$ cat src/rtl/serial_right_shifter_pkg.sv
// ----------------------------------------------------------------------------
// serial_right_shifter_pkg
//
// Purpose:
//   Shared parameter package for the serial right shifter datapath. It holds
//   the default operand/shift-amount widths and the FSM state encodings, so
//   every file that touches the shifter agrees on them.
//
// Contents:
//   DEFAULT_DATA_BUS_WIDTH  default operand/result width
//   DEFAULT_SHAMT_WIDTH     default shift-amount width
//   STATE_*_ENC             raw encodings of the controller states
//   shifter_state_e         enum type built from those encodings
// ----------------------------------------------------------------------------
package serial_right_shifter_pkg;

    localparam int DEFAULT_DATA_BUS_WIDTH = 32;
    localparam int DEFAULT_SHAMT_WIDTH    = 5;

    localparam logic [1:0] STATE_IDLE_ENC  = 2'd0;
    localparam logic [1:0] STATE_SHIFT_ENC = 2'd1;
    localparam logic [1:0] STATE_DONE_ENC  = 2'd2;

    typedef enum logic [1:0] {
        ST_IDLE  = STATE_IDLE_ENC,
        ST_SHIFT = STATE_SHIFT_ENC,
        ST_DONE  = STATE_DONE_ENC
    } shifter_state_e;

endpackage

$ cat src/rtl/serial_right_shifter.sv
// ----------------------------------------------------------------------------
// serial_right_shifter
//
// Purpose:
//   Multi-cycle right shifter. A start pulse in IDLE captures an operand, a
//   shift amount and a mode flag; the block then shifts the operand right by
//   one bit per clock until the amount is exhausted and pulses done for one
//   cycle. Logical mode fills with zeros, arithmetic mode replicates the MSB.
//
// Ports:
//   clk        in   single clock, all state changes on its rising edge
//   rst_n      in   synchronous active-low reset
//   start      in   request pulse, only honoured in IDLE
//   shift_in   in   operand, captured on the accepted start
//   shamt      in   unsigned shift amount, captured on the accepted start
//   arith      in   1 = arithmetic (SRA), 0 = logical (SRL), captured on start
//   busy       out  high in every state except IDLE
//   done       out  one-cycle pulse marking a valid result
//   shift_out  out  result register (the working data register)
// ----------------------------------------------------------------------------
module serial_right_shifter
    import serial_right_shifter_pkg::*;
#(
    parameter int DATA_BUS_WIDTH = DEFAULT_DATA_BUS_WIDTH,
    parameter int SHAMT_WIDTH    = DEFAULT_SHAMT_WIDTH
) (
    input  logic                      clk,
    input  logic                      rst_n,
    input  logic                      start,
    input  logic [DATA_BUS_WIDTH-1:0] shift_in,
    input  logic [SHAMT_WIDTH-1:0]    shamt,
    input  logic                      arith,
    output logic                      busy,
    output logic                      done,
    output logic [DATA_BUS_WIDTH-1:0] shift_out
);

    localparam logic [SHAMT_WIDTH-1:0] COUNT_ZERO = '0;
    localparam logic [SHAMT_WIDTH-1:0] COUNT_ONE  = {{(SHAMT_WIDTH-1){1'b0}}, 1'b1};

    shifter_state_e              state_q, state_d;
    logic [DATA_BUS_WIDTH-1:0]   data_q,  data_d;
    logic [SHAMT_WIDTH-1:0]      count_q, count_d;
    logic                        arith_q, arith_d;

    // Bit shifted into the vacated MSB: a copy of the current sign bit in
    // arithmetic mode, zero in logical mode.
    logic                        fill_bit;
    logic [DATA_BUS_WIDTH-1:0]   data_shifted;

    // One-bit shift stage, kept inline so the whole datapath lives in this
    // module.
    always_comb begin
        fill_bit     = arith_q & data_q[DATA_BUS_WIDTH-1];
        data_shifted = {fill_bit, data_q[DATA_BUS_WIDTH-1:1]};
    end

    // Next-state and register-update logic. Everything holds by default, so
    // IDLE without start, and the DONE cycle, leave the result untouched
    // until the next accepted request. start is only examined in IDLE, which
    // is what makes requests during SHIFT or DONE vanish instead of queueing.
    always_comb begin
        state_d = state_q;
        data_d  = data_q;
        count_d = count_q;
        arith_d = arith_q;

        case (state_q)
            ST_IDLE: begin
                if (start) begin
                    data_d  = shift_in;
                    count_d = shamt;
                    arith_d = arith;
                    state_d = (shamt != COUNT_ZERO) ? ST_SHIFT : ST_DONE;
                end
            end

            ST_SHIFT: begin
                data_d = data_shifted;
                // The counter is guarded so it can never wrap below zero,
                // even though SHIFT is never entered with a zero count.
                if (count_q != COUNT_ZERO) begin
                    count_d = count_q - COUNT_ONE;
                end
                // Leave on the cycle the counter goes from 1 to 0, which
                // makes the total latency shamt+1 cycles including DONE.
                if (count_q <= COUNT_ONE) begin
                    state_d = ST_DONE;
                end
            end

            ST_DONE: begin
                state_d = ST_IDLE;
            end

            default: begin
                state_d = ST_IDLE;
            end
        endcase
    end

    // State and datapath registers. Reset is synchronous: a low rst_n at the
    // edge wins over anything the next-state logic computed, including a
    // start seen in the same cycle, and clears the datapath so the result
    // output reads zero straight after reset.
    always_ff @(posedge clk) begin
        if (!rst_n) begin
            state_q <= ST_IDLE;
            data_q  <= '0;
            count_q <= '0;
            arith_q <= 1'b0;
        end else begin
            state_q <= state_d;
            data_q  <= data_d;
            count_q <= count_d;
            arith_q <= arith_d;
        end
    end

    // Outputs are pure decodes of the registers, so they are glitch-free
    // and change only on clock edges.
    always_comb begin
        busy      = (state_q != ST_IDLE);
        done      = (state_q == ST_DONE);
        shift_out = data_q;
    end

endmodule

$ cat config.mk
export PLATFORM = ihp-sg13g2
export DESIGN_NAME = serial_right_shifter
export DESIGN_NICKNAME = d
export VERILOG_FILES = /design/src/rtl/serial_right_shifter_pkg.sv /design/src/rtl/serial_right_shifter.sv
export SDC_FILE = /design/constraint.sdc
export NUM_CORES = 1
export LEC_CHECK = 0
export ABC_AREA = 1
export BUFFER_PORTS_ARGS = -buffer_cell sg13g2_buf_2
export CELL_PAD_IN_SITES_DETAIL_PLACEMENT = 0
export CELL_PAD_IN_SITES_GLOBAL_PLACEMENT = 1
export CORE_UTILIZATION = 37
export CTS_BUF_LIST = sg13g2_buf_4
export DETAILED_ROUTE_END_ITERATION = 8
export GPL_TIMING_DRIVEN = 0
export PLACE_DENSITY = 0.83
export SYNTH_ARGS = -nofsm -noshare
export SYNTH_HDL_FRONTEND = slang
export SYNTH_SLANG_ARGS = --single-unit
$ cat constraint.sdc
create_clock -name clk -period 0.8 [get_ports clk]
set_input_delay 0.12 -clock clk [delete_from_list [all_inputs] [get_ports clk]]
set_output_delay 0.12 -clock clk [all_outputs]
set_load 0.005 [all_outputs]
==> metrics.md, run 1 <==
| Metric | Value |
|---|---|
| Row count | 26 |
| Warnings from Yosys | 1 |
| DR WL/cell | 24.2 um |
| 1st-pass router iterations | 4 |
| Worst setup margin | -0.183 ns |
| PortBufs | 73 |
| R2R cell count | 9 |
| First-pass GRT wire length | 15500 um |
| Vias in the first global route | 2367 |
| Well Taps | 0 |
| Failing checks | negative setup slack |
| Tot GR Track Use | 7.28% |
| Clock transition at the registers of the reported paths | 0.05 ns |
| H-Tree Depth | 3 |
| CTS tree | done |
| Pre-CTS setup slack | -0.815 ns |
| ANT nets after route | 0 |
| Dominant synthesized flop cell | dfrbpq_1 |
| CP Launch Type | flip-flop |
| Area of the multi-input gates | 1840 um^2 |
| Synthesized area | 3880 um^2 |
| Final period util | 123% |
| TritonCTS Sinks | 40 |
| Most common cell in the netlist | a21oi_1 |
| Maximum operating frequency | 1.02 GHz |
| Synth Register Bits | 40 |
| Final nets | 460 |
| Yosys cell types | 23 |
| Max-slew violation count | 0 |
| Critical Path Fanout Max | 8 |
| Setup violators final | 42 |
| Cell taking the most area after synthesis | dfrbpq_1 |
| Worst EP arrival | 1.09 ns |
| Fill cells | 539 |
| Total core area | 10000 um^2 |
| Crit path launch | state_q[1] |
| Final Hold Viols | 0 |
| Vias/cell | 5.30 |
| Vias | 2246 |
| Kind of critical path | flip-flop to flip-flop |
| Initial antenna violation count | 0 |
| RSZ-0062 raised after global routing | yes |
| Max-fanout violation count | 0 |
| Setup crit end kind | flip-flop |
| Grt total ovfl | 0 |
| # hold bufs at CTS | 0 |
| Largest cells by area after synthesis | dfrbpq_1, a21oi_1, o21ai_1, nor2b_1, nand2_1 |
| PnR Total Power | 6240 uW |
| Tmin final | 0.983 ns |
| Data required, critical path | 0.91 ns |
| Critical R2R Launch | state_q[1] |
| Root buffer cell | buf_4 |
| Initial DRC Count | 145 |
| Status | complete, but fails checks |
| Worst Setup EP | shift_out[28] |
| Clock skew | 0.00731 ns |
| Die X | 137 um |
| Sequential share of the synthesized area | 50.6% |
| CTS Buffer Depth | 2 |
| Top Ports | 75 |
| Largest net degree at the start of global routing | 9 |
| Placed Cells | 386 |
| Gpl congestion | 0.518 |
| Inserted Clock Buffers | 9 |
| Worst-margin pin slew | 0.177 ns |
| Die Span Y | 137 um |
| Die Footprint | 18900 um^2 |
| Pwr Density | 1010 nW/um^2 |
| Post-DP HPWL | 7320 um |
| Peak VDD IR | 9.24 mV |
| P_leak | 0.289 uW |
| Reg area | 1960 um^2 |
| Gate Count Post-Synth | 255 |
| Starting Density | 38.8% |
| Top cells by count, synth | a21oi_1, dfrbpq_1, o21ai_1 |
| Hold Crit Class | primary input to flip-flop |
| Worst relative slew slack | 92.9% |
| Yosys top cell area share | 50.6% |
| Share of cells above drive strength 1 | 40.8% |
| WL final | 10300 um |
| Clk Latency, worst-skew pair | 0.23 ns |
| Reg2reg setup slack | -0.18 ns |
| Avg Synthesized Cell Area | 15.2 um^2 |
| Max-cap violations | 0 |
| Worst reg2reg endpoint | shift_out[28] |
| Area Overhead vs Synth | 59.1% |
| Fin cells | 424 |
| DRC violations left | 0 |
| ANT cells | 0 |
[worst max-delay path: stages, from the launching register on]
cell and delay, ns:
dfrbpq_2 0.21, inv_2 0.04, nand2_2 0.08, buf_16 0.11
buf_16 0.07, buf_16 0.07, buf_16 0.07, buf_16 0.08
a21oi_2 0.07, a21oi_2 0.06
[final cells by class]
class / count / share of cell area [%]
Tie cell: 40 / 4.71
Sequential cell: 40 / 31.8
Buffer: 18 / 6.00
Clock buffer: 9 / 2.12
Inverter: 12 / 1.38
Multi-Input combinational cell: 183 / 29.9
Clock inverter: 7 / 0.618
Timing Repair Buffer: 115 / 23.5
[worst min-delay path by stage]
stage            startpoint       endpoint  cells after the start
2_1_floorplan         start     state_q[0]                      2
3_3_place_gp        arith_q        arith_q                      2
3_5_place_dp        arith_q        arith_q                      2
4_1_cts               rst_n   shift_out[1]                      3
5_1_grt        shift_in[22]  shift_out[22]                      3
6_report              rst_n   shift_out[0]                      3
[metal layers]
metal | part of all wire (%) | global-route usage (%) | vias up | routed length (um)
Metal4 | 3.7 | 0 | 0 | 383
Metal2 | 55 | 19.3 | 996 | 5640
Metal3 | 41 | 10.9 | 48 | 4250
Metal5 | 0 | 0 | - | 0
Metal1 | - | - | 1202 | -
[power by group]
part	switching [uW]	total [uW]	internal, uW
logic	850	2030	1180
clock network	509	949	440
registers	160	3270	3110
[registers in the layout, indices dropped and copies added (netlist names)]
register	cells
shift_out	32
arith_q	1
count_q	5
state_q	2
[per-stage QoR]
stage	hold WS (ns)	setup TNS [ns]	instance area, um^2	utilization, %
final	0.0906	-5.47	6170	61.6
after global routing	0.0798	-7.46	6170	61.6
after CTS	0.0646	-5.15	5850	58.5
after detailed placement	0.291	-20.88	5030	50.3
after global placement	0.280	-4.55	4890	48.9
after floorplan	0.231	-0.0433	4230	-
[timing repair]
| item | in CTS | in global routing |
|---|---|---|
| setup buffers | 34 | 4 |
| setup endpoints to repair | 40 | 42 |
| pin swaps | 25 | 17 |
| gates resized for setup | 71 | 51 |
[cell usage in the layout (no fill, tap or decap), types with 2 or more instances in the layout]
cell / netlist / routed
buf_16: 0 / 11
nand4_1: 3 / 3
inv_1: 10 / 16
nand2_1: 19 / 16
dfrbpq_2: 0 / 2
buf_4: 1 / 12
nor2_2: 1 / 3
a21oi_1: 71 / 43
dfrbpq_1: 40 / 38
tiehi: 1 / 40
buf_2: 3 / 82
nor2_1: 6 / 4
nor2b_2: 1 / 8
o21ai_1: 37 / 37
nor2b_1: 32 / 25
buf_1: 13 / 21
buf_8: 2 / 16
a21oi_2: 1 / 29
nand3_1: 5 / 5
nand2_2: 4 / 7
[cell families (layout without fill, tap and decap cells)]
| group | after synthesis | after routing | synth area share, % |
|---|---|---|---|
| buf+inv | 31 | 161 | 6.79 |
| xor+xnor | 1 | 1 | 0.375 |
| simple gates | 72 | 72 | 16.2 |
| other cells | 1 | 40 | 0.187 |
| compound gates | 110 | 110 | 25.9 |
| flops | 40 | 40 | 50.6 |
Note: power is estimated with default switching activity, not from simulation.
==> run 2, diff against run 1 <==
--- a/config.mk
+++ b/config.mk
@@ -9,6 +9,7 @@
 export BUFFER_PORTS_ARGS = -buffer_cell sg13g2_buf_2
 export CELL_PAD_IN_SITES_DETAIL_PLACEMENT = 0
 export CELL_PAD_IN_SITES_GLOBAL_PLACEMENT = 1
+export CORE_MARGIN = 22
 export CORE_UTILIZATION = 37
 export CTS_BUF_LIST = sg13g2_buf_4
 export DETAILED_ROUTE_END_ITERATION = 8
==> run 2 against run 1 <==
Compared with the run above: the run still ends with negative setup slack unresolved; via count is 2.2% lower; sequential power hardly changed; non-clock buffer count is 2 higher; die area is 14% higher; routed wire length is 0.56% higher; total power is 0.54% lower; cell area is 0.15% lower; final cell count is 0.47% higher; utilization is 0.38 points lower; clock-buffer cell count stayed put; worst hold slack worse by 0.0085 ns; highest routed layer unchanged.
==> metrics.md, run 2 (same netlist as run 1, synthesis figures left out) <==
| Metric | Value |
|---|---|
| Status | complete, but fails checks |
| Failing checks | negative setup slack |
| DRC violations left | 0 |
| Grt total ovfl | 0 |
| Setup TNS | -5.78 ns |
| Gpl congestion | 0.540 |
| Max-slew violation count | 0 |
| PortBufs | 73 |
| WL final | 10300 um |
| TritonCTS Sinks | 40 |
| Worst-margin pin slew | 0.197 ns |
| Top Ports | 75 |
| Top Family by Delay on Critical Path | simple AND/OR/NAND/NOR gates |
| R2R cell count | 8 |
| H-Tree Depth | 3 |
| Total core area | 10000 um^2 |
| Largest register FFs | 32 |
| Cell area after placement | 5030 um^2 |
| Clock transition at the registers of the reported paths | 0.05 ns |
| Die Footprint | 21400 um^2 |
| Vias | 2196 |
| Data required, critical path | 0.92 ns |
| Hold path cells | 3 |
| Largest net degree at the start of global routing | 9 |
| Worst path depth | 8 |
| ANT nets after route | 0 |
| Critical Path Fanout Max | 4 |
| Vias/cell | 5.15 |
| Setup crit end kind | flip-flop |
| Final hold slack | 0.0821 ns |
| Final nets | 462 |
| Max-fanout violation count | 0 |
| Row count | 26 |
| Pre-CTS setup slack | -0.778 ns |
| P_leak | 0.291 uW |
| ANT cells | 0 |
| Area Overhead vs Synth | 58.8% |
| Maximum operating frequency | 1.01 GHz |
| CP max stage delay | 0.21 ns |
| CTS Buffer Depth | 2 |
| Root buffer cell | buf_4 |
| Final Util | 61.3% |
| Worst relative slew slack | 92.2% |
| Pwr Density | 1010 nW/um^2 |
| 1st-pass router iterations | 4 |
| RSZ-0062 raised after global routing | yes |
| Critical Path, Cell by Cell | nor2_2 > buf_2 > buf_8 > nand2_2 > nand3_1 > buf_4 > nor2b_2 > nor2_1 |
| Final period util | 124% |
| Commonest cells after routing, fill and taps aside | buf_2, a21oi_1, tiehi |
| Clk Latency, worst-skew pair | 0.23 ns |
| Setup violators final | 42 |
| Tot GR Track Use | 6.36% |
| Post-route cell area | 6160 um^2 |
| Die Span Y | 146 um |
| Share of cells above drive strength 1 | 39.9% |
| Tmin final | 0.989 ns |
| Initial DRC Count | 180 |
| CP Launch Type | flip-flop |
| Peak VDD IR | 11.8 mV |
| Initial antenna violation count | 0 |
| Post-DP HPWL | 7480 um |
| Most common cell after layout, fill and taps aside | buf_2 |
| Worst EP arrival | 1.11 ns |
| Slowest stage cell on the critical path | dfrbpq_2 |
| Clock skew | 0.00540 ns |
| Die X | 146 um |
| Inserted Clock Buffers | 9 |
| Max-cap violations | 0 |
| Well Taps | 0 |
| DR WL/cell | 24.2 um |
| CP Buf/Inv Count | 3 |
| Worst setup margin | -0.189 ns |
| Kind of critical path | flip-flop to flip-flop |
| First-pass GRT wire length | 15200 um |
| Starting Density | 38.6% |
| CTS tree | done |
| Hold Crit Class | primary input to flip-flop |
| Final Hold Viols | 0 |
| Vias in the first global route | 2264 |
==> run 2: cell types whose count changed in the layout (fill, tap and decap cells not counted), moves of 2 or more <==
cell / change
nand2_1: -5
buf_2: -3
a21oi_1: +2
nor2_2: -2
a21oi_2: -2
nor2b_1: +2
buf_1: +4
nand2_2: +5
nor2_1: +2
nor2b_2: -2
==> run 2: area by class of cell <==
class | count | area [um^2]
Sequential cell | 40 | 1960
Clock inverter | 7 | 38.1
Inverter | 12 | 88.9
Timing Repair Buffer | 117 | 1470
Tie cell | 40 | 290
Fill cell | 545 | 3890
Multi-Input combinational cell | 183 | 1830
Clock buffer | 9 | 131
Buffer | 18 | 341
==> run 2: report_power, final <==
| group | total, uW | internal (uW) | switching [uW] |
|---|---|---|---|
| clock network | 941 | 440 | 501 |
| logic | 2000 | 1160 | 845 |
| registers | 3260 | 3110 | 155 |
| total | 6210 | 4710 | 1500 |
==> run 2: what timing repair did <==
item                                    in CTS  in global routing
gates resized for setup                     83                 31
endpoints found under the setup margin      40                 42
setup buffers                               21                  7
hold buffers                                 0                  0
pin swaps                                   28                 16
==> run 2: stage by stage <==
step	power [uW]	std cells
after floorplan	4030	294
after global placement	4510	367
after detailed placement	4580	386
after CTS	6030	420
after global routing	6500	426
final	6210	426
==> run 2: path summary, 6_finish.rpt <==
path                            startpoint           end  slack [ns]
worst max-delay path            state_q[1]    count_q[2]       -0.19
worst min-delay path                 rst_n  shift_out[0]        0.08
worst min register to register     arith_q       arith_q        0.31
worst max register to register  state_q[1]    count_q[2]       -0.19
==> run 2: metal layers <==
layer   vias to the layer above  wire (um)  track usage, %  share of wire (%)
Metal2                      953       5640            16.0                 55
Metal3                       44       4500            10.2                 44
Metal1                     1199          -               -                  -
Metal5                        -          0               0                  0
Metal4                        0        188               0                1.8
==> run 2: worst register-to-register path, stage delays in order (launching register included) <==
cell and delay, ns:
dfrbpq_2 0.21, nor2_2 0.09, buf_2 0.10, buf_8 0.08, nand2_2 0.08, nand3_1 0.07
buf_4 0.11, nor2b_2 0.10, nor2_1 0.04
